The PDK used here is IHP SG13G2 with a modified .lib file: the timing, capacitance and power values were changed, while the .lef, .gds and wire RC files are unchanged. All results below are for the modified .lib, and differ from what the original PDK gives.

$ cat src/rtl/lsu_axi_master_pkg.sv
// Shared types for the LSU AXI-lite master: FSM states, access sizes, AXI response codes,
// bus widths and the small helpers used by the FSM and the lane aligner.
package lsu_axi_master_pkg;

    localparam int LSU_ADDR_W = 64;
    localparam int LSU_DATA_W = 64;
    localparam int LSU_STRB_W = LSU_DATA_W / 8;

    localparam logic [1:0] AXI_RESP_OKAY = 2'b00;

    typedef enum logic [2:0] {
        ST_IDLE  = 3'd0,
        ST_RD_A  = 3'd1,
        ST_RD_D  = 3'd2,
        ST_WR_AW = 3'd3,
        ST_WR_B  = 3'd4,
        ST_RSP   = 3'd5
    } state_e;

    typedef enum logic [1:0] {
        SZ_BYTE   = 2'd0,
        SZ_HALF   = 2'd1,
        SZ_WORD   = 2'd2,
        SZ_DOUBLE = 2'd3
    } size_e;

    // Request fields that the load return path still needs after accept.
    typedef struct packed {
        logic [2:0] off;
        logic [1:0] size;
        logic       uns;
    } req_cap_t;

    function automatic logic [7:0] size_mask(input logic [1:0] size);
        case (size)
            SZ_BYTE: return 8'h01;
            SZ_HALF: return 8'h03;
            SZ_WORD: return 8'h0F;
            default: return 8'hFF;
        endcase
    endfunction

    function automatic logic misaligned(input logic [2:0] off, input logic [1:0] size);
        case (size)
            SZ_BYTE: return 1'b0;
            SZ_HALF: return off[0];
            SZ_WORD: return |off[1:0];
            default: return |off;
        endcase
    endfunction

endpackage

$ cat src/rtl/lsu_axi_master_if.sv
// Pipeline request/response and single-beat AXI-lite channels of the LSU master port.
interface lsu_axi_master_if #(
    parameter int ADDR_W = 64,
    parameter int DATA_W = 64
);
    logic              req_valid;
    logic              req_ready;
    logic              req_wen;
    logic [ADDR_W-1:0] req_addr;
    logic [DATA_W-1:0] req_wdata;
    logic [1:0]        req_size;
    logic              req_unsigned;

    logic              rsp_valid;
    logic              rsp_ready;
    logic [DATA_W-1:0] rsp_rdata;
    logic              rsp_err;

    logic [ADDR_W-1:0]   ar_addr;
    logic                ar_valid;
    logic                ar_ready;
    logic [ADDR_W-1:0]   aw_addr;
    logic                aw_valid;
    logic                aw_ready;
    logic [DATA_W-1:0]   w_data;
    logic [DATA_W/8-1:0] w_strb;
    logic                w_valid;
    logic                w_ready;
    logic [1:0]          b_resp;
    logic                b_valid;
    logic                b_ready;
    logic [DATA_W-1:0]   r_data;
    logic [1:0]          r_resp;
    logic                r_valid;
    logic                r_ready;

    modport master (
        input  req_valid, req_wen, req_addr, req_wdata, req_size, req_unsigned, rsp_ready,
               ar_ready, aw_ready, w_ready, b_resp, b_valid, r_data, r_resp, r_valid,
        output req_ready, rsp_valid, rsp_rdata, rsp_err,
               ar_addr, ar_valid, aw_addr, aw_valid, w_data, w_strb, w_valid, b_ready, r_ready
    );

    modport slave (
        output req_valid, req_wen, req_addr, req_wdata, req_size, req_unsigned, rsp_ready,
               ar_ready, aw_ready, w_ready, b_resp, b_valid, r_data, r_resp, r_valid,
        input  req_ready, rsp_valid, rsp_rdata, rsp_err,
               ar_addr, ar_valid, aw_addr, aw_valid, w_data, w_strb, w_valid, b_ready, r_ready
    );

endinterface

$ cat src/rtl/lsu_axi_master_lane_align.sv
// Byte-lane aligner: store strobe/data placement and load extraction with sign/zero extension.
// Lanes pushed past byte 7 by an unaligned offset are simply dropped.
module lsu_lane_align
    import lsu_axi_master_pkg::*;
#(
    parameter int DATA_W = LSU_DATA_W
) (
    input  logic [2:0]          st_off,
    input  logic [1:0]          st_size,
    input  logic [DATA_W-1:0]   st_wdata,
    output logic [DATA_W/8-1:0] st_strb,
    output logic [DATA_W-1:0]   st_data,
    input  logic [2:0]          ld_off,
    input  logic [1:0]          ld_size,
    input  logic                ld_unsigned,
    input  logic [DATA_W-1:0]   ld_raw,
    output logic [DATA_W-1:0]   ld_data
);
    localparam int STRB_W = DATA_W / 8;

    logic [DATA_W-1:0] sh;

    assign st_strb = STRB_W'(size_mask(st_size) << st_off);
    assign st_data = st_wdata << {st_off, 3'b000};
    assign sh      = ld_raw >> {ld_off, 3'b000};

    always_comb begin
        ld_data = sh;
        case (ld_size)
            SZ_BYTE: ld_data = {{(DATA_W-8){~ld_unsigned & sh[7]}}, sh[7:0]};
            SZ_HALF: ld_data = {{(DATA_W-16){~ld_unsigned & sh[15]}}, sh[15:0]};
            SZ_WORD: ld_data = {{(DATA_W-32){~ld_unsigned & sh[31]}}, sh[31:0]};
            default: ld_data = sh;
        endcase
    end

endmodule

$ cat src/rtl/lsu_axi_master.sv
// LSU AXI-lite master: one blocking load/store at a time, single-beat AR/R or AW/W/B.
// Define LSU_MISALIGN_CHK_EN to fail misaligned requests at accept without any bus traffic.
module lsu_axi_master
    import lsu_axi_master_pkg::*;
#(
    parameter int ADDR_W = LSU_ADDR_W,
    parameter int DATA_W = LSU_DATA_W
) (
    input logic               clk,
    input logic               rst,
    lsu_axi_master_if.master  bus
);
    localparam int STRB_W = DATA_W / 8;

    state_e              state;
    req_cap_t            cap;
    logic [ADDR_W-1:0]   line_addr;
    logic [STRB_W-1:0]   st_strb;
    logic [DATA_W-1:0]   st_data;
    logic [DATA_W-1:0]   ld_data;
    logic                mis;
    logic                wr_done;

    assign line_addr = {bus.req_addr[ADDR_W-1:3], 3'b000};

`ifdef LSU_MISALIGN_CHK_EN
    assign mis = misaligned(bus.req_addr[2:0], bus.req_size);
`else
    assign mis = 1'b0;
`endif

    // AW and W retire independently; leave once neither is still pending.
    assign wr_done = (!bus.aw_valid || bus.aw_ready) && (!bus.w_valid || bus.w_ready);

    lsu_lane_align #(.DATA_W(DATA_W)) u_align (
        .st_off      (bus.req_addr[2:0]),
        .st_size     (bus.req_size),
        .st_wdata    (bus.req_wdata),
        .st_strb     (st_strb),
        .st_data     (st_data),
        .ld_off      (cap.off),
        .ld_size     (cap.size),
        .ld_unsigned (cap.uns),
        .ld_raw      (bus.r_data),
        .ld_data     (ld_data)
    );

    always_ff @(posedge clk or negedge rst) begin
        if (!rst) begin
            state         <= ST_IDLE;
            cap           <= '0;
            bus.req_ready <= 1'b1;
            bus.rsp_valid <= 1'b0;
            bus.rsp_rdata <= '0;
            bus.rsp_err   <= 1'b0;
            bus.ar_addr   <= '0;
            bus.ar_valid  <= 1'b0;
            bus.aw_addr   <= '0;
            bus.aw_valid  <= 1'b0;
            bus.w_data    <= '0;
            bus.w_strb    <= '0;
            bus.w_valid   <= 1'b0;
            bus.b_ready   <= 1'b0;
            bus.r_ready   <= 1'b0;
        end else begin
            case (state)
                ST_IDLE: begin
                    if (bus.req_valid) begin
                        bus.req_ready <= 1'b0;
                        cap <= '{off: bus.req_addr[2:0], size: bus.req_size, uns: bus.req_unsigned};
                        if (mis) begin
                            bus.rsp_valid <= 1'b1;
                            bus.rsp_err   <= 1'b1;
                            bus.rsp_rdata <= '0;
                            state         <= ST_RSP;
                        end else if (bus.req_wen) begin
                            bus.aw_addr  <= line_addr;
                            bus.aw_valid <= 1'b1;
                            bus.w_data   <= st_data;
                            bus.w_strb   <= st_strb;
                            bus.w_valid  <= 1'b1;
                            state        <= ST_WR_AW;
                        end else begin
                            bus.ar_addr  <= line_addr;
                            bus.ar_valid <= 1'b1;
                            state        <= ST_RD_A;
                        end
                    end
                end
                ST_RD_A: begin
                    if (bus.ar_ready) begin
                        bus.ar_valid <= 1'b0;
                        bus.r_ready  <= 1'b1;
                        state        <= ST_RD_D;
                    end
                end
                ST_RD_D: begin
                    if (bus.r_valid) begin
                        bus.r_ready   <= 1'b0;
                        bus.rsp_rdata <= ld_data;
                        bus.rsp_err   <= (bus.r_resp != AXI_RESP_OKAY);
                        bus.rsp_valid <= 1'b1;
                        state         <= ST_RSP;
                    end
                end
                ST_WR_AW: begin
                    if (bus.aw_ready) bus.aw_valid <= 1'b0;
                    if (bus.w_ready)  bus.w_valid  <= 1'b0;
                    if (wr_done) begin
                        bus.b_ready <= 1'b1;
                        state       <= ST_WR_B;
                    end
                end
                ST_WR_B: begin
                    if (bus.b_valid) begin
                        bus.b_ready   <= 1'b0;
                        bus.rsp_rdata <= '0;
                        bus.rsp_err   <= (bus.b_resp != AXI_RESP_OKAY);
                        bus.rsp_valid <= 1'b1;
                        state         <= ST_RSP;
                    end
                end
                ST_RSP: begin
                    if (bus.rsp_ready) begin
                        bus.rsp_valid <= 1'b0;
                        bus.req_ready <= 1'b1;
                        state         <= ST_IDLE;
                    end
                end
                default: begin
                    bus.req_ready <= 1'b1;
                    state         <= ST_IDLE;
                end
            endcase
        end
    end

endmodule

$ cat src/flat_wrapper.sv
// flat-port wrapper written by rule: the top's interface ports become plain ports
module lsu_axi_master_flat import lsu_axi_master_pkg::*;
#(
    parameter int ADDR_W = LSU_ADDR_W,
    parameter int DATA_W = LSU_DATA_W
)
  (clk, rst, bus_req_valid, bus_req_wen, bus_req_addr, bus_req_wdata, bus_req_size, bus_req_unsigned, bus_rsp_ready, bus_ar_ready, bus_aw_ready, bus_w_ready, bus_b_resp, bus_b_valid, bus_r_data, bus_r_resp, bus_r_valid, bus_req_ready, bus_rsp_valid, bus_rsp_rdata, bus_rsp_err, bus_ar_addr, bus_ar_valid, bus_aw_addr, bus_aw_valid, bus_w_data, bus_w_strb, bus_w_valid, bus_b_ready, bus_r_ready);
  lsu_axi_master_if #(.ADDR_W(ADDR_W), .DATA_W(DATA_W)) bus_i ();
  input logic clk;
  input logic rst;
  input wire logic [$bits(bus_i.req_valid)-1:0] bus_req_valid;
  input wire logic [$bits(bus_i.req_wen)-1:0] bus_req_wen;
  input wire logic [$bits(bus_i.req_addr)-1:0] bus_req_addr;
  input wire logic [$bits(bus_i.req_wdata)-1:0] bus_req_wdata;
  input wire logic [$bits(bus_i.req_size)-1:0] bus_req_size;
  input wire logic [$bits(bus_i.req_unsigned)-1:0] bus_req_unsigned;
  input wire logic [$bits(bus_i.rsp_ready)-1:0] bus_rsp_ready;
  input wire logic [$bits(bus_i.ar_ready)-1:0] bus_ar_ready;
  input wire logic [$bits(bus_i.aw_ready)-1:0] bus_aw_ready;
  input wire logic [$bits(bus_i.w_ready)-1:0] bus_w_ready;
  input wire logic [$bits(bus_i.b_resp)-1:0] bus_b_resp;
  input wire logic [$bits(bus_i.b_valid)-1:0] bus_b_valid;
  input wire logic [$bits(bus_i.r_data)-1:0] bus_r_data;
  input wire logic [$bits(bus_i.r_resp)-1:0] bus_r_resp;
  input wire logic [$bits(bus_i.r_valid)-1:0] bus_r_valid;
  output wire logic [$bits(bus_i.req_ready)-1:0] bus_req_ready;
  output wire logic [$bits(bus_i.rsp_valid)-1:0] bus_rsp_valid;
  output wire logic [$bits(bus_i.rsp_rdata)-1:0] bus_rsp_rdata;
  output wire logic [$bits(bus_i.rsp_err)-1:0] bus_rsp_err;
  output wire logic [$bits(bus_i.ar_addr)-1:0] bus_ar_addr;
  output wire logic [$bits(bus_i.ar_valid)-1:0] bus_ar_valid;
  output wire logic [$bits(bus_i.aw_addr)-1:0] bus_aw_addr;
  output wire logic [$bits(bus_i.aw_valid)-1:0] bus_aw_valid;
  output wire logic [$bits(bus_i.w_data)-1:0] bus_w_data;
  output wire logic [$bits(bus_i.w_strb)-1:0] bus_w_strb;
  output wire logic [$bits(bus_i.w_valid)-1:0] bus_w_valid;
  output wire logic [$bits(bus_i.b_ready)-1:0] bus_b_ready;
  output wire logic [$bits(bus_i.r_ready)-1:0] bus_r_ready;
  assign bus_i.req_valid = bus_req_valid;
  assign bus_i.req_wen = bus_req_wen;
  assign bus_i.req_addr = bus_req_addr;
  assign bus_i.req_wdata = bus_req_wdata;
  assign bus_i.req_size = bus_req_size;
  assign bus_i.req_unsigned = bus_req_unsigned;
  assign bus_i.rsp_ready = bus_rsp_ready;
  assign bus_i.ar_ready = bus_ar_ready;
  assign bus_i.aw_ready = bus_aw_ready;
  assign bus_i.w_ready = bus_w_ready;
  assign bus_i.b_resp = bus_b_resp;
  assign bus_i.b_valid = bus_b_valid;
  assign bus_i.r_data = bus_r_data;
  assign bus_i.r_resp = bus_r_resp;
  assign bus_i.r_valid = bus_r_valid;
  assign bus_req_ready = bus_i.req_ready;
  assign bus_rsp_valid = bus_i.rsp_valid;
  assign bus_rsp_rdata = bus_i.rsp_rdata;
  assign bus_rsp_err = bus_i.rsp_err;
  assign bus_ar_addr = bus_i.ar_addr;
  assign bus_ar_valid = bus_i.ar_valid;
  assign bus_aw_addr = bus_i.aw_addr;
  assign bus_aw_valid = bus_i.aw_valid;
  assign bus_w_data = bus_i.w_data;
  assign bus_w_strb = bus_i.w_strb;
  assign bus_w_valid = bus_i.w_valid;
  assign bus_b_ready = bus_i.b_ready;
  assign bus_r_ready = bus_i.r_ready;
  lsu_axi_master #(.ADDR_W(ADDR_W), .DATA_W(DATA_W)) u_core (.clk(clk), .rst(rst), .bus(bus_i));
endmodule
$ cat config.mk
export PLATFORM = ihp-sg13g2
export DESIGN_NAME = lsu_axi_master_flat
export DESIGN_NICKNAME = d
export VERILOG_FILES = /design/src/rtl/lsu_axi_master_pkg.sv /design/src/rtl/lsu_axi_master_if.sv /design/src/rtl/lsu_axi_master_lane_align.sv /design/src/rtl/lsu_axi_master.sv /design/src/flat_wrapper.sv
export SDC_FILE = /design/constraint.sdc
export NUM_CORES = 1
export LEC_CHECK = 0
export ABC_CLOCK_PERIOD_IN_PS = 900
export BUFFER_PORTS_ARGS = -buffer_cell sg13g2_buf_2
export CAP_MARGIN = 20
export CORE_ASPECT_RATIO = 2
export CORE_MARGIN = 24
export CORE_UTILIZATION = 48
export CTS_CLUSTER_SIZE = 8
export DETAILED_ROUTE_END_ITERATION = 10
export LIB_FILES = /design/modified/sg13g2_stdcell_typ_1p20V_25C.lib
export PLACE_DENSITY_LB_ADDON = 0.12
export SLEW_MARGIN = 15
export SYNTH_ARGS = -nofsm -noshare
export SYNTH_HDL_FRONTEND = slang
export SYNTH_SLANG_ARGS = --single-unit
$ cat constraint.sdc
create_clock -name clk -period 0.9 [get_ports clk]
set_input_delay 0.135 -clock clk [delete_from_list [all_inputs] [get_ports clk]]
set_output_delay 0.135 -clock clk [all_outputs]
set_load 0.005 [all_outputs]
$ cat ihp-sg13g2_excerpts/config.mk
# From ihp-sg13g2/config.mk (excerpt)
# A value set with ?= is a default, which the design's own settings replace.
export DONT_USE_CELLS += \
sg13g2_lgcp_1 \
sg13g2_sighold \
sg13g2_slgcp_1 \
sg13g2_dfrbp_2
export MIN_ROUTING_LAYER    ?= Metal2
export MAX_ROUTING_LAYER    ?= Metal5
$ cat ihp-sg13g2_excerpts/tech.lef
# From ihp-sg13g2/lef/sg13g2_tech.lef (excerpt)
LAYER Metal2
  TYPE ROUTING ;
  DIRECTION VERTICAL ;
  PITCH 0.48 ;
  WIDTH 0.20 ;
END Metal2
LAYER Metal3
  TYPE ROUTING ;
  DIRECTION HORIZONTAL ;
  PITCH 0.42 ;
  WIDTH 0.20 ;
END Metal3
LAYER Metal4
  TYPE ROUTING ;
  DIRECTION VERTICAL ;
  PITCH 0.48 ;
  WIDTH 0.20 ;
END Metal4
LAYER Metal5
  TYPE ROUTING ;
  DIRECTION HORIZONTAL ;
  PITCH 0.42 ;
  WIDTH 0.20 ;
END Metal5
# From ihp-sg13g2/lef/sg13g2_stdcell.lef (excerpt)
SITE CoreSite
  CLASS CORE ;
  SIZE 0.48 BY 3.78 ;
END CoreSite
$ cat ihp-sg13g2_excerpts/setRC.tcl
# From ihp-sg13g2/setRC.tcl (excerpt)
# kohm/um and pF/um, for estimates until the routed wires are extracted.
set_layer_rc -layer Metal2 -resistance 2.53519E-03 -capacitance 1.69121E-04
set_layer_rc -layer Metal3 -resistance 1.54329E-03 -capacitance 1.82832E-04
set_layer_rc -layer Metal4 -resistance 6.31424E-04 -capacitance 1.66454E-04
set_layer_rc -layer Metal5 -resistance 6.84051E-04 -capacitance 8.57431E-05
set_wire_rc -signal -resistance 2.07259E-03 -capacitance 1.73072E-04
set_wire_rc -clock -resistance 2.48603E-03 -capacitance 1.44812E-04
$ cat ihp-sg13g2_excerpts/modified/cells.lib
/* modified .lib (not the original values) */
/* Excerpt of the modified library that the flow read. Cells: for some kinds of gate, the type with
   the most total area after synthesis of the first run. It also covers part of the worst setup path
   after synthesis of the first run. Delay tables are given for some arcs of that path, cut to the
   rows and columns near its slews and loads. Where several tables fit an arc's edges, the slowest
   sets its delay; tables that set no delay on this path are left out. The other tables are samples,
   cut to their first index points. Other cells, attributes and tables are omitted. */
/* /design/modified/sg13g2_stdcell_typ_1p20V_25C.lib (modified) */
library (sg13g2_stdcell_typ_1p20V_25C) {
  delay_model : table_lookup;
  capacitive_load_unit (1,pf);
  leakage_power_unit : "1pW";
  time_unit : "1ns";
  voltage_unit : "1V";
  nom_voltage : 1.2;
  power_lut_template (POWER_7x7ds1) {
    variable_1 : input_transition_time;
    variable_2 : total_output_net_capacitance;
  }
  lu_table_template (TIMING_DELAY_7x7ds1) {
    variable_1 : input_net_transition;
    variable_2 : total_output_net_capacitance;
  }
  power_lut_template (passive_POWER_7x1ds1) {
    variable_1 : input_transition_time;
  }
  cell (sg13g2_a221oi_1) {
    area : 14.5152;
    pin (Y) {
      direction : "output";
      function : "!((A1*A2)+(B1*B2)+C1)";
      timing () {
        related_pin : "A2";
        timing_sense : negative_unate;
        timing_type : combinational;
        when : "(A1 * B1 * !B2 * !C1)";
        cell_rise (TIMING_DELAY_7x7ds1) {
          index_1 ("0.0186, 0.0966");
          index_2 ("0.001, 0.0234");
          values ( \
            "0.129297, 0.346924", \
            "0.162288, 0.381285" \
          );
        }
      }
    }
    pin (A1) {
      direction : "input";
      capacitance : 0.00284789;
      rise_capacitance : 0.0028236;
      fall_capacitance : 0.00287218;
    }
    pin (A2) {
      direction : "input";
      capacitance : 0.00288237;
      rise_capacitance : 0.00292873;
      fall_capacitance : 0.00283602;
    }
    pin (B1) {
      direction : "input";
      capacitance : 0.00280755;
      rise_capacitance : 0.00279956;
      fall_capacitance : 0.00281554;
    }
    pin (B2) {
      direction : "input";
      capacitance : 0.00289977;
      rise_capacitance : 0.00296184;
      fall_capacitance : 0.0028377;
    }
    pin (C1) {
      direction : "input";
      capacitance : 0.00274166;
      rise_capacitance : 0.00281604;
      fall_capacitance : 0.00266729;
    }
  }
  cell (sg13g2_a22oi_1) {
    area : 10.8486;
    cell_leakage_power : 130.533;
    pin (Y) {
      direction : "output";
      function : "!((A1*A2)+(B1*B2))";
      timing () {
        related_pin : "B1";
        timing_sense : negative_unate;
        timing_type : combinational;
        when : "(A1 * !A2)";
        cell_fall (TIMING_DELAY_7x7ds1) {
          index_1 ("0.0966, 0.174");
          index_2 ("0.001, 0.0234");
          values ( \
            "0.0709306, 0.185055", \
            "0.0880171, 0.219478" \
          );
        }
      }
      internal_power () {
        related_pin : "B2";
        rise_power (POWER_7x7ds1) {
          index_1 ("0.0186, 0.0966");
          index_2 ("0.001, 0.0234");
          values ( \
            "0.00323952, 0.00354542", \
            "0.002908, 0.00326234" \
          );
        }
      }
    }
    pin (A1) {
      direction : "input";
      capacitance : 0.00297947;
      rise_capacitance : 0.00295735;
      fall_capacitance : 0.00300158;
    }
    pin (A2) {
      direction : "input";
      capacitance : 0.00297186;
      rise_capacitance : 0.00302118;
      fall_capacitance : 0.00292256;
    }
    pin (B1) {
      direction : "input";
      capacitance : 0.00291636;
      rise_capacitance : 0.00304805;
      fall_capacitance : 0.00278467;
    }
    pin (B2) {
      direction : "input";
      capacitance : 0.00289477;
      rise_capacitance : 0.00295564;
      fall_capacitance : 0.00283392;
    }
  }
  cell (sg13g2_and2_1) {
    area : 9.072;
    cell_leakage_power : 94.9509;
    pin (X) {
      direction : "output";
      function : "(A*B)";
      timing () {
        related_pin : "A";
        timing_sense : positive_unate;
        timing_type : combinational;
        cell_rise (TIMING_DELAY_7x7ds1) {
          index_1 ("0.0186, 0.0966");
          index_2 ("0.001, 0.0234");
          values ( \
            "0.0596677, 0.121574", \
            "0.0886385, 0.151421" \
          );
        }
      }
    }
    pin (A) {
      direction : "input";
      capacitance : 0.00277139;
      rise_capacitance : 0.00277336;
      fall_capacitance : 0.00276941;
    }
    pin (B) {
      direction : "input";
      capacitance : 0.00276437;
      rise_capacitance : 0.00282256;
      fall_capacitance : 0.00270619;
    }
  }
  cell (sg13g2_buf_2) {
    area : 9.072;
    cell_leakage_power : 107.112;
    pin (X) {
      direction : "output";
      function : "A";
    }
    pin (A) {
      direction : "input";
      capacitance : 0.00243591;
      rise_capacitance : 0.00247659;
      fall_capacitance : 0.00239523;
    }
  }
  cell (sg13g2_buf_4) {
    area : 14.5152;
    pin (X) {
      direction : "output";
      function : "A";
      timing () {
        related_pin : "A";
        timing_sense : positive_unate;
        timing_type : combinational;
        cell_fall (TIMING_DELAY_7x7ds1) {
          index_1 ("0.0186, 0.0966");
          index_2 ("0.001, 0.0936");
          values ( \
            "0.0449601, 0.0911851", \
            "0.0718885, 0.11884" \
          );
        }
      }
    }
    pin (A) {
      direction : "input";
      capacitance : 0.003443;
      rise_capacitance : 0.00358906;
      fall_capacitance : 0.00329695;
    }
  }
  cell (sg13g2_buf_8) {
    area : 23.5872;
    pin (X) {
      direction : "output";
      function : "A";
      timing () {
        related_pin : "A";
        timing_sense : positive_unate;
        timing_type : combinational;
        cell_fall (TIMING_DELAY_7x7ds1) {
          index_1 ("0.0186, 0.0966, 0.174");
          index_2 ("0.001, 0.1872, 0.312");
          values ( \
            "0.0453894, 0.0925805, 0.118297", \
            "0.0721426, 0.120205, 0.145965", \
            "0.0899546, 0.139575, 0.165346" \
          );
        }
      }
    }
    pin (A) {
      direction : "input";
      capacitance : 0.00796618;
      rise_capacitance : 0.00809923;
      fall_capacitance : 0.00783313;
    }
  }
  cell (sg13g2_dfrbpq_1) {
    area : 48.9888;
    cell_leakage_power : 229.732;
    pin (Q) {
      direction : "output";
      function : "IQ";
      timing () {
        related_pin : "CLK";
        timing_sense : non_unate;
        timing_type : rising_edge;
        cell_fall (TIMING_DELAY_7x7ds1) {
          index_1 ("0.0186, 0.0966");
          index_2 ("0.001, 0.0234");
          values ( \
            "0.158914, 0.215392", \
            "0.197651, 0.254259" \
          );
        }
      }
    }
    pin (CLK) {
      direction : "input";
      capacitance : 0.00271429;
      rise_capacitance : 0.00290996;
      fall_capacitance : 0.002486;
      internal_power () {
        rise_power (passive_POWER_7x1ds1) {
          index_1 ("0.0186, 0.0966");
          values ( \
            "0.0124829, 0.0120464" \
          );
        }
      }
    }
    pin (D) {
      direction : "input";
      capacitance : 0.00139123;
      rise_capacitance : 0.00138134;
      fall_capacitance : 0.00140113;
    }
    pin (RESET_B) {
      direction : "input";
      capacitance : 0.00498493;
      rise_capacitance : 0.00499466;
      fall_capacitance : 0.00497681;
    }
    ff (IQ,IQN) {
      clear : "RESET_B'";
      clocked_on : "CLK";
      next_state : "D";
    }
  }
  cell (sg13g2_inv_1) {
    area : 5.4432;
    cell_leakage_power : 30.8716;
    pin (Y) {
      direction : "output";
      function : "!(A)";
      timing () {
        related_pin : "A";
        timing_sense : negative_unate;
        timing_type : combinational;
        cell_rise (TIMING_DELAY_7x7ds1) {
          index_1 ("0.0186, 0.0966");
          index_2 ("0.001, 0.0234");
          values ( \
            "0.0119275, 0.0492402", \
            "0.0231034, 0.0738798" \
          );
        }
      }
    }
    pin (A) {
      direction : "input";
      capacitance : 0.00349829;
      rise_capacitance : 0.00356142;
      fall_capacitance : 0.00343517;
    }
  }
  cell (sg13g2_mux2_1) {
    area : 18.144;
    cell_leakage_power : 142.877;
    pin (X) {
      direction : "output";
      function : "(!S*A0)+(S*A1)";
      timing () {
        related_pin : "A0";
        timing_sense : positive_unate;
        timing_type : combinational;
        cell_rise (TIMING_DELAY_7x7ds1) {
          index_1 ("0.0186, 0.0966, 0.174");
          index_2 ("0.001, 0.0234, 0.039");
          values ( \
            "0.0451022, 0.0854183, 0.11076", \
            "0.0653764, 0.105882, 0.131279", \
            "0.0791729, 0.120189, 0.145667" \
          );
        }
      }
      internal_power () {
        related_pin : "S";
        rise_power (POWER_7x7ds1) {
          index_1 ("0.0186, 0.0966");
          index_2 ("0.001, 0.0234, 0.039");
          values ( \
            "0.00744295, 0.00775504, 0.00777759", \
            "0.00736805, 0.00766432, 0.00771221" \
          );
        }
      }
    }
    pin (A0) {
      direction : "input";
      capacitance : 0.00269713;
      rise_capacitance : 0.00273832;
      fall_capacitance : 0.00265594;
    }
    pin (A1) {
      direction : "input";
      capacitance : 0.00279807;
      rise_capacitance : 0.00283909;
      fall_capacitance : 0.00275705;
    }
    pin (S) {
      direction : "input";
      capacitance : 0.0048988;
      rise_capacitance : 0.00494369;
      fall_capacitance : 0.00485391;
    }
  }
  cell (sg13g2_nand2_1) {
    area : 7.2576;
    cell_leakage_power : 39.8103;
    pin (Y) {
      direction : "output";
      function : "!(A*B)";
    }
    pin (A) {
      direction : "input";
      capacitance : 0.00297251;
      rise_capacitance : 0.00301547;
      fall_capacitance : 0.00292955;
    }
    pin (B) {
      direction : "input";
      capacitance : 0.00306746;
      rise_capacitance : 0.00318891;
      fall_capacitance : 0.00294601;
    }
  }
  cell (sg13g2_nand3b_1) {
    area : 12.7008;
    pin (Y) {
      direction : "output";
      function : "!(!A_N*B*C)";
      timing () {
        related_pin : "A_N";
        timing_sense : positive_unate;
        timing_type : combinational;
        cell_fall (TIMING_DELAY_7x7ds1) {
          index_1 ("0.0186, 0.0966");
          index_2 ("0.001, 0.0234, 0.039");
          values ( \
            "0.0441659, 0.124153, 0.178279", \
            "0.0624712, 0.142469, 0.19675" \
          );
        }
      }
    }
    pin (A_N) {
      direction : "input";
      capacitance : 0.00228924;
      rise_capacitance : 0.0023201;
      fall_capacitance : 0.00225837;
    }
    pin (B) {
      direction : "input";
      capacitance : 0.00306228;
      rise_capacitance : 0.00317115;
      fall_capacitance : 0.0029534;
    }
    pin (C) {
      direction : "input";
      capacitance : 0.00307954;
      rise_capacitance : 0.00320448;
      fall_capacitance : 0.00295459;
    }
  }
  cell (sg13g2_nor2_1) {
    area : 7.2576;
    cell_leakage_power : 66.3388;
    pin (Y) {
      direction : "output";
      function : "!(A+B)";
      timing () {
        related_pin : "A";
        timing_sense : negative_unate;
        timing_type : combinational;
        cell_rise (TIMING_DELAY_7x7ds1) {
          index_1 ("0.0186, 0.0966");
          index_2 ("0.001, 0.0234");
          values ( \
            "0.0390115, 0.160813", \
            "0.0610179, 0.189757" \
          );
        }
      }
    }
    pin (A) {
      direction : "input";
      capacitance : 0.00364882;
      rise_capacitance : 0.00361462;
      fall_capacitance : 0.00368302;
    }
    pin (B) {
      direction : "input";
      capacitance : 0.00350287;
      rise_capacitance : 0.00359132;
      fall_capacitance : 0.00341441;
    }
  }
  cell (sg13g2_o21ai_1) {
    area : 9.072;
    cell_leakage_power : 101.312;
    pin (Y) {
      direction : "output";
      function : "!((A1+A2)*B1)";
      timing () {
        related_pin : "A1";
        timing_sense : negative_unate;
        timing_type : combinational;
        cell_rise (TIMING_DELAY_7x7ds1) {
          index_1 ("0.0186, 0.0966");
          index_2 ("0.001, 0.0234, 0.039");
          values ( \
            "0.0481259, 0.161011, 0.238308", \
            "0.0686508, 0.184343, 0.261844" \
          );
        }
      }
    }
    pin (A1) {
      direction : "input";
      capacitance : 0.00424815;
      rise_capacitance : 0.00436487;
      fall_capacitance : 0.00413144;
    }
    pin (A2) {
      direction : "input";
      capacitance : 0.00420916;
      rise_capacitance : 0.0044447;
      fall_capacitance : 0.00397361;
    }
    pin (B1) {
      direction : "input";
      capacitance : 0.00404413;
      rise_capacitance : 0.00415752;
      fall_capacitance : 0.00393075;
    }
  }
  cell (sg13g2_or2_1) {
    area : 9.072;
    cell_leakage_power : 59.7454;
    pin (X) {
      direction : "output";
      function : "(A+B)";
      timing () {
        related_pin : "A";
        timing_sense : positive_unate;
        timing_type : combinational;
        cell_rise (TIMING_DELAY_7x7ds1) {
          index_1 ("0.0186, 0.0966");
          index_2 ("0.001, 0.0234");
          values ( \
            "0.0445297, 0.0966494", \
            "0.073889, 0.126422" \
          );
        }
      }
    }
    pin (A) {
      direction : "input";
      capacitance : 0.00318469;
      rise_capacitance : 0.0031725;
      fall_capacitance : 0.00319687;
    }
    pin (B) {
      direction : "input";
      capacitance : 0.00296328;
      rise_capacitance : 0.00303016;
      fall_capacitance : 0.0028964;
    }
  }
  cell (sg13g2_tielo) {
    area : 7.2576;
    cell_leakage_power : 28.924;
    pin (L_LO) {
      direction : "output";
      function : "0";
    }
  }
}
Results with the modified .lib:
# Word-level counts from Yosys, hierarchy flattened
# Index checks and enable logic that the tools add are counted.
# op_classes
shifts,3
muxes,39
bitwise,6
n_eq_ne,19
n_reduce_logical,29
# op_table
operator,n
64-bit one-hot mux with 3 select lines,1
64-bit 2-to-1 mux,2
64-bit one-hot mux with 2 select lines,1
64-bit by 6-bit << shifter with 64-bit output,1
64-bit by 6-bit right shift with 64-bit output,1
8-bit one-hot mux with 3 select lines,1
1-bit 2-to-1 mux,18
3-bit 2-to-1 mux,6
2-bit != test (second input constant),9
3-bit one-hot mux with 6 select lines,1
3-bit AND reduction,6
4-bit AND reduction,4
2-bit nonzero test,7
1-bit one-hot mux with 2 select lines,6
8-bit by 3-bit << shifter with 8-bit output,1
3-bit by 2-bit equality test with 1-bit output (second input constant),2
3-bit equality test (second input constant),2
1-bit one-hot mux with 3 select lines,2
6-bit AND reduction,1
2-bit by 1-bit equality test with 1-bit output (second input constant),2
2-bit equality test (second input constant),2
2-bit logical NOT,2
4-bit OR reduction,1
1-bit AND,3
10 further kinds,14
# word_totals
output_inout_bits,272
elab_cells,113
input_bits,209
register_bits,275

# Logic depth before layout (Yosys ltp)
# Gate-level depths: netlist of the first run.
# logic_depth
ltp_word,5
mapped_depth,10
ltp_nobuf,5

# Cells and area by module
# Synthesis of the first run repeated with hierarchy kept, for this count alone.
# unflattened
cells_unflattened,1267
area_unflattened_um2,26635.4
# by_module_without_submodules
mod,instances,area_each_um2,cells_per_inst
lsu_axi_master,1,19462.4,716
lsu_lane_align,1,7173.0,551

# Least setup slack after synthesis of the first run
# Ideal clock, no wire load.
# synth_path
path_type,flip-flop to flip-flop
start,reg u_core.state[2]
end,"reg, netlist name u_core.bus.rsp_rdata[39]"
stages_incl_launch_ff,9
slack_ps,-33
setup_ps,133
path_buffers,4
t_arrival_ps,799
path_cell_list,dfrbpq_1 -> buf_8 -> nand3b_1 -> buf_4 -> a21o_1 -> buf_8 -> buf_16 -> a221oi_1 -> a22oi_1
# synth_via
elab_chain_cells,3
word_cells_on_any_way,7
classes_between,eq/ne: 4; mux: 1; reduce/logical: 2
# synth_rtl
item,line,rtl
from (decl),lsu_axi_master.sv:15,state_e state;
from (signal assigned),lsu_axi_master.sv:50,state <= ST_IDLE;
from (signal assigned),lsu_axi_master.sv:75,state <= ST_RSP;
from (signal assigned),lsu_axi_master.sv:82,state <= ST_WR_AW;
3-bit by 2-bit equality test with 1-bit output / 3-bit equality test (equally long branches),lsu_axi_master.sv:66,case (state)
2-bit != test (no line) / 2-bit nonzero test (equally long branches),-,
3-bit AND reduction (no line),-,
# Parallel ways exist; a longest one is shown, timed or not.
# A chain may end at the register's enable or synchronous reset.

# Worst setup path after layout of the first run
# layout_path
start,reg u_core.cap[4] in the netlist's numbering
end,"reg, netlist name u_core.bus.rsp_rdata[61]"
# layout_via
elab_chain_cells,5
word_cells_on_any_way,7
classes_between,shift: 1; mux: 3; bitwise: 3
# layout_rtl
item,line,rtl
from (decl),lsu_axi_master.sv:16,req_cap_t cap;
from (signal assigned),lsu_axi_master.sv:70,"cap <= '{off: bus.req_addr[2:0], size: bus.req_size, uns: bus.req_unsigned};"
64-bit by 6-bit right shift with 64-bit output *,lsu_axi_master_lane_align.sv:25,"assign sh = ld_raw >> {ld_off, 3'b000};"
"1-bit AND, on equally long branches","lsu_axi_master_lane_align.sv:32, lsu_axi_master_lane_align.sv:30, lsu_axi_master_lane_align.sv:31",
64-bit one-hot mux with 3 select lines *,lsu_axi_master_lane_align.sv:29,case (ld_size)
64-bit 2-to-1 mux *,lsu_axi_master.sv:98,if (bus.r_valid) begin
64-bit one-hot mux with 2 select lines *,lsu_axi_master.sv:66,
# Mark *: on every way between the ends. The rest lies on a longest branch, timed or not. The select of a mux whose other input is x is not followed.

# The excerpt's cells in the synthesized netlist of the first run
# synth_cell_usage
lib_cell,n,area_um2
dfrbpq_1,275,13471.9
mux2_1,187,3392.9
a22oi_1,104,1128.3
nand2_1,148,1074.1
o21ai_1,101,916.3
and2_1,53,480.8
buf_2,50,453.6
a221oi_1,27,391.9
buf_4,27,391.9
buf_8,12,283.0
inv_1,43,234.1
nor2_1,26,188.7
nand3b_1,5,63.5
or2_1,7,63.5
tielo,1,7.3
types not in the excerpt (16),237,4118.7
total,1303,26660.5

# Worst setup path after synthesis of the first run, arc by arc
# Ideal clock, no wire load.
# synth_launch
path_type,flip-flop to flip-flop
launch_clk_at_ns,0.0000
# synth_path_arcs
lib_cell,pins,edge_in_out,input_transition_ns,fanout,load_cap_pF,cell_delay_ns,t_out_ns
dfrbpq_1,CLK->Q,rise->fall,0.0000,1,0.0078,0.1669,0.1669
buf_8,A->X,fall->fall,0.0351,5,0.0183,0.0555,0.2224
nand3b_1,A_N->Y,fall->fall,0.0166,1,0.0033,0.0519,0.2742
buf_4,A->X,fall->fall,0.0320,4,0.0149,0.0566,0.3308
a21o_1,A1->X,fall->fall,0.0194,1,0.0078,0.1218,0.4526
buf_8,A->X,fall->fall,0.0453,7,0.0573,0.0689,0.5215
buf_16,A->X,fall->fall,0.0270,10,0.0284,0.0518,0.5734
a221oi_1,A2->Y,fall->rise,0.0155,1,0.0030,0.1479,0.7213
a22oi_1,B1->Y,rise->fall,0.1198,1,0.0014,0.0782,0.7994
# synth_path_end
t_arrival_ns,0.7994
t_required_ns,0.7666
slack_ns,-0.0329

Results with the modified .lib:
==> impl_metrics.csv, run 1 <==
group,metric,value,unit
status,status,"finished with violations",
status,violations,"negative setup slack",
finish,final_common_cell,"buf_2",
timing,fin_crit_sh,1.18,
floorplanning,die_w,215,um
route,drt-initial-drc-count,1045,
cts,clock_latency,0.19,ns
cts,cts_max_level,3,
logic_synthesis,synth_area,26700,um2
floorplanning,start_util,0.487,
global_routing,track_usage,0.127,
global_routing,grt_pass1_vias,13617,
route,avgRoutedWirePerCell,38.8,um
setup_path,worstSetupStartpointType,"register",
global_routing,grt_max_degree,9,
route,vias,13561,
route,wl_metal3,33.7,mm
placed_design,port_buffers,474,
route,wl_metal4,5.65,mm
cts,cts_tree,"done",
route,drt-pass1-iter-count,5,
pwr,p_switching,0.0143,W
pwr,swShare,0.256,
global_routing,grt-ovfl-total,0,
cts,cts_max_path_buffers,3,
finish,final_layout_size_suffix_gt1_frac,0.372,
setup_path,path_class,"register to register",
setup_path,cp_max_fo,8,
floorplanning,core,54800,um2
pwr,p_seq_frac,0.510,
floorplanning,dieArea,81900,um2
timing,fin_worst_hold_slack,0.0817,ns
finish,area_delta_synth_final,41.1,%
setup_path,critPathSlowestCell,"dfrbpq_2",
worst_hold_path,worst_hold_path_type,"primary input to register",
setup_path,slowest_delay,0.21,ns
timing,fin_crit,1.06,ns
timing,max_freq,940,MHz
timing,slew_headroom,0.898,
floorplanning,taps,0,
floorplanning,placement_rows,87,
placed_design,placed_cell_area,33600,um2
floorplanning,die-height,381,um
pwr,p_comb_frac,0.318,
finish,n_fill_cell,2488,
global_routing,busiest_layer,"Metal2",
timing,fin_skew,0.00618,ns
global_routing,gr-usage-metal2,0.325,
logic_synthesis,syn_avg_cell_area,20.5,um2
route,wl_metal2,42.1,mm
finish,final_cell_mix,"buf_2, dfrbpq_1, mux2_1, buf_1, nand2_1",
global_routing,grt_pass1_wl,113,mm
timing,maxSlewViolCount,0,
placed_design,dp_worst_setup_slack,-0.191,ns
cts,root_buffer,"buf_16",
setup_path,worst_ep_required_time,0.94,ns
pwr,cellLeakagePower,763,nW
timing,hold_viol,0,
timing,worst_pin_slew,0.255,ns
placed_design,place_congestion,0.617,
timing,drv_fanout,0,
setup_path,cp.arrival,1.11,ns
pwr,vdd_drop_max,0.0615,V
cts,numCtsBuffers,44,
timing,fin_ws,-0.163,ns
logic_synthesis,synth-main-ff-cell,"dfrbpq_1",
pwr,internal_power,0.0417,W
logic_synthesis,synth_seq_cells,275,
finish,n_antenna_cell,0,
route,drc,0,
logic_synthesis,ys_seq_area_frac,0.505,
flow_run,drv_cap,0,
global_routing,metal4_usage,0.0185,
logic_synthesis,ys_warn_count,1,
setup_path,worstPathCellList,"buf_8, mux2_1, mux4_1, buf_1, a22oi_1, buf_4, buf_8, a22oi_1",
cts,clock_sinks,275,
logic_synthesis,syn_inst,1303,
global_routing,grtUsagemetal3,0.183,
timing,rsz0062_at_grt,"yes",
finish,nets,2306,
timing,report.final.setup_viol,114,
setup_path,end_kind,"register",
finish,design_area,37600,um2
placed_design,hpwl,68.0,mm
finish,final_util,0.687,
logic_synthesis,yosys.cell_types.count,31,
pwr,p_per_area,1490,nW/um2
pwr,clkPwrFrac,0.173,
cts,clk_pin_slew,0.02,ns
route,viasPerCell,6.45,
global_routing,antenna_found_initial,0,
route,ant_nets,0,
floorplanning,io-pin-count,481,
route,routed_wl,81.4,mm
==> routing by layer <==
layer	up-vias	share of wire
Metal1	6621	-
Metal2	6411	0.52
Metal3	529	0.41
Metal4	0	0.069
Metal5	-	0
==> path summary, 6_finish.rpt <==
| check | slack (ns) | endpoint | cells past startpoint | startpoint |
|---|---|---|---|---|
| setup reg to reg | -0.16 | u_core.bus.rsp_rdata[61]$_DFFE_PN0P_ | 8 | u_core.cap[4]$_DFFE_PN0P_ |
| setup / recovery | -0.16 | u_core.bus.rsp_rdata[61]$_DFFE_PN0P_ | 8 | u_core.cap[4]$_DFFE_PN0P_ |
| hold reg to reg | 0.25 | u_core.bus.w_data[7]$_DFFE_PN0P_ | 2 | u_core.bus.w_data[7]$_DFFE_PN0P_ |
| min in group asynchronous | 0.24 | u_core.bus.w_data[57]$_DFFE_PN0P_ | 2 | rst |
| hold / removal | 0.08 | u_core.bus.w_valid$_DFFE_PN0P_ | 2 | bus_w_ready |
| max in group asynchronous | 0.33 | u_core.bus.w_data[15]$_DFFE_PN0P_ | 5 | rst |
==> synthesized netlist by cell type, types with 4 or more instances <==
cell	number	area [um2]
dfrbpq_1	275	13500
mux2_1	187	3390
nand2_1	148	1070
a22oi_1	104	1130
o21ai_1	101	916
mux4_1	63	2400
and2_1	53	481
a21oi_1	52	472
buf_2	50	454
inv_1	43	234
buf_1	34	247
a221oi_1	27	392
buf_4	27	392
nor2_1	26	189
nand3_1	20	181
nor2b_1	20	181
nand2b_1	16	145
buf_8	12	283
nor2_2	7	76.2
or2_1	7	63.5
a21o_1	6	76.2
nor3_1	6	54.4
nand3b_1	5	63.5
buf_16	4	181
==> power groups by stage <==
stage / logic (W) / registers [W] / clock network, W
finish: 0.0178 / 0.0286 / 0.00967
global route: 0.0192 / 0.0289 / 0.0102
CTS: 0.0170 / 0.0285 / 0.00971
detailed placement: 0.0165 / 0.0286 / 0
global placement: 0.0162 / 0.0285 / 0
floorplan: 0.00862 / 0.0283 / 0
==> sequential cells by signal (all words and copies together) (netlist names), 3 cells and up <==
register              flops
u_core.bus.aw_addr       61
u_core.bus.rsp_rdata     64
u_core.state              3
u_core.cap                6
u_core.bus.w_strb         8
u_core.bus.ar_addr       61
u_core.bus.w_data        64
==> cell families after synthesis <==
kind of cell | Yosys count | share of synthesized area
buffers and inverters | 171 | 0.0674
AO/OA/AOI/OAI | 290 | 0.112
other | 1 | 0.000272
AND/OR/NAND/NOR | 316 | 0.0977
multiplexers | 250 | 0.217
flip-flops | 275 | 0.505
==> cell type report <==
class / count / area [um2] / share of cell area
clock buffers: 49 / 2220 / 0.0591
inverters: 44 / 241 / 0.00642
clock inverters: 1 / 10.9 / 0.000289
tie cells: 6 / 43.5 / 0.00116
repair buffers: 870 / 10100 / 0.268
flip-flops and latches: 275 / 13500 / 0.358
multi-input cells: 856 / 11500 / 0.306
==> through the flow <==
| step | setup TNS (ns) | std cells | total power [W] |
|---|---|---|---|
| 2_1_floorplan | -0.377 | 1308 | 0.0369 |
| 6_report | -6.72 | 2101 | 0.0560 |
| 5_1_grt | -14.44 | 2101 | 0.0583 |
| 4_1_cts | -5.78 | 2079 | 0.0552 |
| 3_5_place_dp | -13.54 | 2021 | 0.0451 |
| 3_3_place_gp | -10.90 | 2020 | 0.0447 |
==> timing repair <==
| action | in CTS | in global routing |
|---|---|---|
| hold buffers | 0 | 0 |
| pin swaps | 15 | 61 |
| endpoints found under the hold margin | 0 | 0 |
| setup endpoints to repair | 238 | 257 |
| gates resized for setup | 42 | 130 |
| setup buffers | 12 | 29 |
==> worst max-delay path, delay by kind of cell, from the launching register on <==
kind	cells	cell delay, ns
compound gates	2	0.19
flops	1	0.21
buf+inv	4	0.31
mux	2	0.22
(Power assumes the default switching activity.)
==> inputs of run 2 (changes only) <==
Settings changed: PLACE_DENSITY set to 0.79, PLACE_DENSITY_LB_ADDON 0.12 to unset.
Results with the modified .lib:
==> run 2 against run 1 <==
  * The flow still finishes with violations (negative setup slack)
  * Total power grew 1.2%
  * Clock skew shrank 0.00060 ns
  * Via count grew 5.0%
  * Sequential cell count is the same
  * Global-route usage grew 0.14 points
  * Critical path depth grew 1
  * Critical path type unchanged
  * Largest cell class unchanged
  * Largest power group unchanged
  * Highest routed layer is now Metal5
==> impl_metrics.csv, run 2 (synthesis results as in run 1) <==
group,metric,value,unit
cts,cts_max_path_buffers,3,
cts,numCtsBuffers,44,
cts,clock_latency,0.18,ns
placed_design,place_congestion,0.629,
setup_path,path_class,"register to register",
worst_hold_path,worst_hold_path_type,"primary input to register",
floorplanning,io-pin-count,481,
setup_path,slowest_delay,0.20,ns
timing,rsz0062_at_grt,"yes",
finish,final_common_cell,"buf_2",
pwr,total_power,0.0567,W
floorplanning,die-height,381,um
route,viasPerCell,6.79,
route,ant_nets,0,
timing,fin_skew,0.00558,ns
pwr,p_per_area,1520,nW/um2
placed_design,hpwl,68.8,mm
global_routing,antenna_found_initial,0,
floorplanning,die_w,215,um
cts,clk_pin_slew,0.02,ns
setup_path,worst_ep_required_time,0.93,ns
cts,clock_sinks,275,
finish,nets,2302,
global_routing,grt_max_degree,9,
finish,design_area,37400,um2
route,routed_wl,84.0,mm
cts,cts_max_level,3,
finish,area_delta_synth_final,40.3,%
pwr,vdd_drop_max,0.0181,V
timing,fin_worst_hold_slack,0.0843,ns
finish,n_antenna_cell,0,
floorplanning,placement_rows,87,
timing,slew_headroom,0.912,
placed_design,placed_cell_area,33400,um2
timing,fin_ws,-0.192,ns
global_routing,grt_pass1_vias,13729,
cts,cts_tree,"done",
route,avgRoutedWirePerCell,40.0,um
floorplanning,core,54800,um2
setup_path,cp.arrival,1.12,ns
finish,final_layout_size_suffix_gt1_frac,0.378,
timing,setup_tns,-6.93,ns
timing,fin_crit,1.09,ns
placed_design,port_buffers,474,
global_routing,grt-ovfl-total,0,
timing,fin_crit_sh,1.21,
finish,final_cell_mix,"buf_2, dfrbpq_1, mux2_1, buf_1, nand2_1",
setup_path,cp_max_fo,8,
setup_path,end_kind,"register",
cts,postCtsHoldBufs,0,
timing,worst_pin_slew,0.221,ns
status,violations,"negative setup slack",
cts,root_buffer,"buf_16",
setup_path,worstPathCellList,"buf_8, mux2_1, nand3_1, nand3_1, buf_4, buf_8, buf_4, a221oi_1, a22oi_1",
route,drc,0,
flow_run,drv_cap,0,
status,status,"finished with violations",
timing,report.final.setup_viol,56,
floorplanning,dieArea,81900,um2
setup_path,worstSetupStartpointType,"register",
timing,drv_fanout,0,
floorplanning,start_util,0.487,
finish,top_regs,"u_core.bus.rsp_rdata: 64 flops, u_core.bus.w_data: 64 flops",
route,vias,14240,
route,drt-pass1-iter-count,5,
floorplanning,taps,0,
timing,maxSlewViolCount,0,
pwr,cellLeakagePower,779,nW
route,drt-initial-drc-count,1252,
setup_path,critPathSlowestCell,"a221oi_1",
global_routing,grt_pass1_wl,115,mm
timing,max_freq,916,MHz
global_routing,track_usage,0.129,
timing,hold_viol,0,
## run 2: cell count changes in the layout (fill, tap and decap cells not counted), sizes merged
cell	delta
buf	-4
## run 2: layout make-up
| type | count | area [um2] |
|---|---|---|
| Clock buffer | 49 | 2220 |
| Clock inverter | 1 | 10.9 |
| Fill cell | 2345 | 17400 |
| Inverter | 44 | 247 |
| Multi-Input combinational cell | 856 | 11600 |
| Sequential cell | 275 | 13500 |
| Tie cell | 6 | 43.5 |
| Timing Repair Buffer | 866 | 9840 |
## run 2: path summary, 6_finish.rpt
kind / start / end / slack [ns] / cells past startpoint
min: bus_aw_ready / u_core.bus.aw_valid$_DFFE_PN0P_ / 0.08 / 2
min reg2reg: u_core.bus.rsp_rdata[15]$_DFFE_PN0P_ / u_core.bus.rsp_rdata[15]$_DFFE_PN0P_ / 0.26 / 2
max reg2reg: u_core.cap[4]$_DFFE_PN0P_ / u_core.bus.rsp_rdata[49]$_DFFE_PN0P_ / -0.19 / 9
max in group asynchronous: rst / u_core.bus.ar_addr[6]$_DFFE_PN0P_ / 0.39 / 4
max: u_core.cap[4]$_DFFE_PN0P_ / u_core.bus.rsp_rdata[49]$_DFFE_PN0P_ / -0.19 / 9
min in group asynchronous: rst / u_core.bus.rsp_rdata[7]$_DFFE_PN0P_ / 0.24 / 3
## run 2: per-layer routing
metal,global-route usage,routed length (um)
Metal2,0.333,42600
Metal3,0.175,32700
Metal4,0.0267,8560
Metal5,0,86
## run 2: where the power goes
| group | switching, W | internal, W |
|---|---|---|
| combinational | 0.00922 | 0.00914 |
| clock | 0.00368 | 0.00596 |
| sequential | 0.00196 | 0.0268 |
## run 2: stage by stage
stage,setup WS [ns],util,cells
final,-0.192,0.683,2097
after floorplan,-0.0211,-,1308
after global placement,-0.185,0.610,2016
after CTS,-0.129,0.658,2075
after detailed placement,-0.187,0.610,2016
after global routing,-0.230,0.683,2097
## run 2: critical path: cells and delay by family (launching register included)
family / cells / cell delay, ns
buffers and inverters: 4 / 0.25
flip-flops: 1 / 0.19
AO/OA/AOI/OAI: 2 / 0.32
AND/OR/NAND/NOR: 2 / 0.10
multiplexers: 1 / 0.10
## run 2: repair_timing
action                     in CTS  in global routing
pin swaps                      19                 55
setup buffers                  12                 24
gates resized for setup        57                130
setup endpoints to repair     166                202
==> inputs of run 3 (changes only) <==
Settings changed: CORE_UTILIZATION 48 to 30, PLACE_DENSITY 0.79 to 0.54.
Results with the modified .lib:
==> run 3 against run 2 <==
  * The flow still finishes with violations (negative setup slack)
  * Non-clock buffer count is 52 higher
  * Critical path depth is 1 higher
  * Via count is 2.1% lower
  * Clock skew hardly changed
  * Highest routed layer is now Metal4
  * Count of clock-buffer cells in the layout stayed put
  * Final cell count is 2.5% higher
  * Largest cell class unchanged
  * Register-to-register slack worse by 0.04 ns
  * Design area is 4.4% higher
  * Worst setup slack worse by 0.044 ns
  * Global-route usage is 3.4 points lower
  * Utilization is 24 points lower
==> impl_metrics.csv, run 3 (synthesis results as in run 1) <==
group,metric,value,unit
route,routed_wl,91.0,mm
floorplanning,io-pin-count,481,
floorplanning,die-height,470,um
timing,rsz0062_at_grt,"yes",
setup_path,crit_family,"compound AO/OA/AOI/OAI gates",
global_routing,grt-ovfl-total,0,
pwr,p_seq_frac,0.494,
finish,n_antenna_cell,0,
timing,maxSlewViolCount,0,
pwr,vdd_drop_max,0.0246,V
floorplanning,die_w,259,um
timing,fin_ws,-0.235,ns
pwr,internal_power,0.0426,W
worst_hold_path,worst_hold_path_type,"primary input to register",
setup_path,critPathSlowestCell,"a221oi_1",
cts,postCtsHoldBufs,0,
finish,design_area,39100,um2
route,viasPerCell,6.49,
route,avgRoutedWirePerCell,42.3,um
global_routing,antenna_found_initial,1,
cts,clock_latency,0.19,ns
floorplanning,taps,0,
setup_path,cp_max_fo,8,
route,ant_nets,0,
pwr,cellLeakagePower,1750,nW
finish,area_delta_synth_final,46.5,%
setup_path,crit_buf_inv,5,
flow_run,drv_cap,0,
global_routing,grt_pass1_wl,125,mm
setup_path,slowest_delay,0.20,ns
finish,final_util,0.446,
timing,drv_fanout,0,
setup_path,path_class,"register to register",
timing,fin_crit,1.14,ns
pwr,swShare,0.264,
cts,cts_max_level,3,
timing,hold_viol,0,
pwr,clkPwrFrac,0.171,
global_routing,track_usage,0.0949,
timing,worst_pin_slew,0.332,ns
floorplanning,start_util,0.304,
setup_path,worstSetupStartpointType,"register",
timing,max_freq,881,MHz
finish,final_cell_mix,"buf_2, dfrbpq_1, buf_1, mux2_1, nand2_1",
route,drc,0,
placed_design,place_congestion,0.587,
pwr,p_switching,0.0153,W
setup_path,worstPathCellList,"buf_8, mux2_1, nand3_1, nand3_1, buf_2, buf_8, buf_16, buf_16, a221oi_1, a22oi_1",
timing,fin_crit_sh,1.26,
setup_path,end_kind,"register",
status,violations,"negative setup slack",
placed_design,placed_cell_area,33900,um2
timing,fin_skew,0.00518,ns
cts,root_buffer,"buf_16",
finish,final_layout_size_suffix_gt1_frac,0.383,
cts,clk_pin_slew,0.02,ns
cts,cts_tree,"done",
timing,report.final.setup_viol,145,
timing,slew_headroom,0.868,
pwr,p_comb_frac,0.334,
finish,nets,2354,
route,drt-initial-drc-count,964,
global_routing,grt_pass1_vias,14165,
route,drt-pass1-iter-count,5,
placed_design,port_buffers,474,
placed_design,hpwl,75.1,mm
finish,top_regs,"u_core.bus.rsp_rdata: 64 flops, u_core.bus.w_data: 64 flops",
status,status,"finished with violations",
finish,final_common_cell,"buf_2",
floorplanning,placement_rows,110,
cts,clock_sinks,275,
route,vias,13945,
pwr,p_per_area,1480,nW/um2
floorplanning,core,87600,um2
floorplanning,dieArea,122000,um2
cts,cts_max_path_buffers,3,
setup_path,cp.arrival,1.18,ns
setup_path,worst_ep_required_time,0.94,ns
global_routing,grt_max_degree,9,
cts,numCtsBuffers,44,
[run 3: layout make-up]
cell class	count	area [um2]
tie cells	6	43.5
clock inverters	1	10.9
clock buffers	49	2220
flip-flops and latches	275	13500
repair buffers	918	11500
fillers	5131	48600
inverters	44	241
multi-input cells	856	11600
[run 3: final timing paths]
path | depth (start not counted) | slack [ns] | from | end
worst min-delay path | 2 | 0.08 | bus_aw_ready | u_core.bus.aw_valid$_DFFE_PN0P_
min in group asynchronous | 2 | 0.18 | rst | u_core.bus.w_data[15]$_DFFE_PN0P_
worst max-delay path | 10 | -0.24 | u_core.cap[4]$_DFFE_PN0P_ | u_core.bus.rsp_rdata[60]$_DFFE_PN0P_
max in group asynchronous | 4 | 0.41 | rst | u_core.bus.w_valid$_DFFE_PN0P_
worst min register to register | 2 | 0.26 | u_core.bus.w_data[37]$_DFFE_PN0P_ | u_core.bus.w_data[37]$_DFFE_PN0P_
worst max register to register | 10 | -0.24 | u_core.cap[4]$_DFFE_PN0P_ | u_core.bus.rsp_rdata[60]$_DFFE_PN0P_
[run 3: power by group through the flow]
stage                     sequential [W]  clock [W]  combinational (W)
after global routing              0.0291     0.0105             0.0209
after CTS                         0.0287     0.0101             0.0185
after detailed placement          0.0287          0             0.0170
after floorplan                   0.0283          0            0.00862
after global placement            0.0287          0             0.0168
final                             0.0286    0.00993             0.0194
[run 3: repair_timing]
action	CTS	global route
resized for setup	159	132
setup buffers	57	29
cloned	0	0
pin swaps	49	68
endpoints found under the setup margin	226	259
[run 3: worst register-to-register path, stage delays in order (launching register included)]
cell and delay [ns]:
dfrbpq_2 0.19, buf_8 0.06, mux2_1 0.10, nand3_1 0.02, nand3_1 0.07, buf_2 0.07
buf_8 0.05, buf_16 0.05, buf_16 0.05, a221oi_1 0.20, a22oi_1 0.11
[run 3: stage by stage]
step	setup slack (ns)	hold WS [ns]	instances	total power [W]	setup TNS (ns)
2_1_floorplan	-0.0211	0.208	1308	0.0369	-0.377
3_3_place_gp	-0.287	0.251	2040	0.0454	-11.78
3_5_place_dp	-0.307	0.252	2041	0.0457	-14.81
4_1_cts	-0.247	0.0171	2135	0.0573	-8.94
5_1_grt	-0.296	0.00911	2149	0.0605	-24.17
6_report	-0.235	0.0796	2149	0.0579	-9.72
[run 3: layer usage]
metal | wire, um | vias up | track usage
Metal5 | 0 | - | 0
Metal4 | 4430 | 0 | 0.00574
Metal1 | - | 6704 | -
Metal3 | 34100 | 481 | 0.124
Metal2 | 52400 | 6760 | 0.264
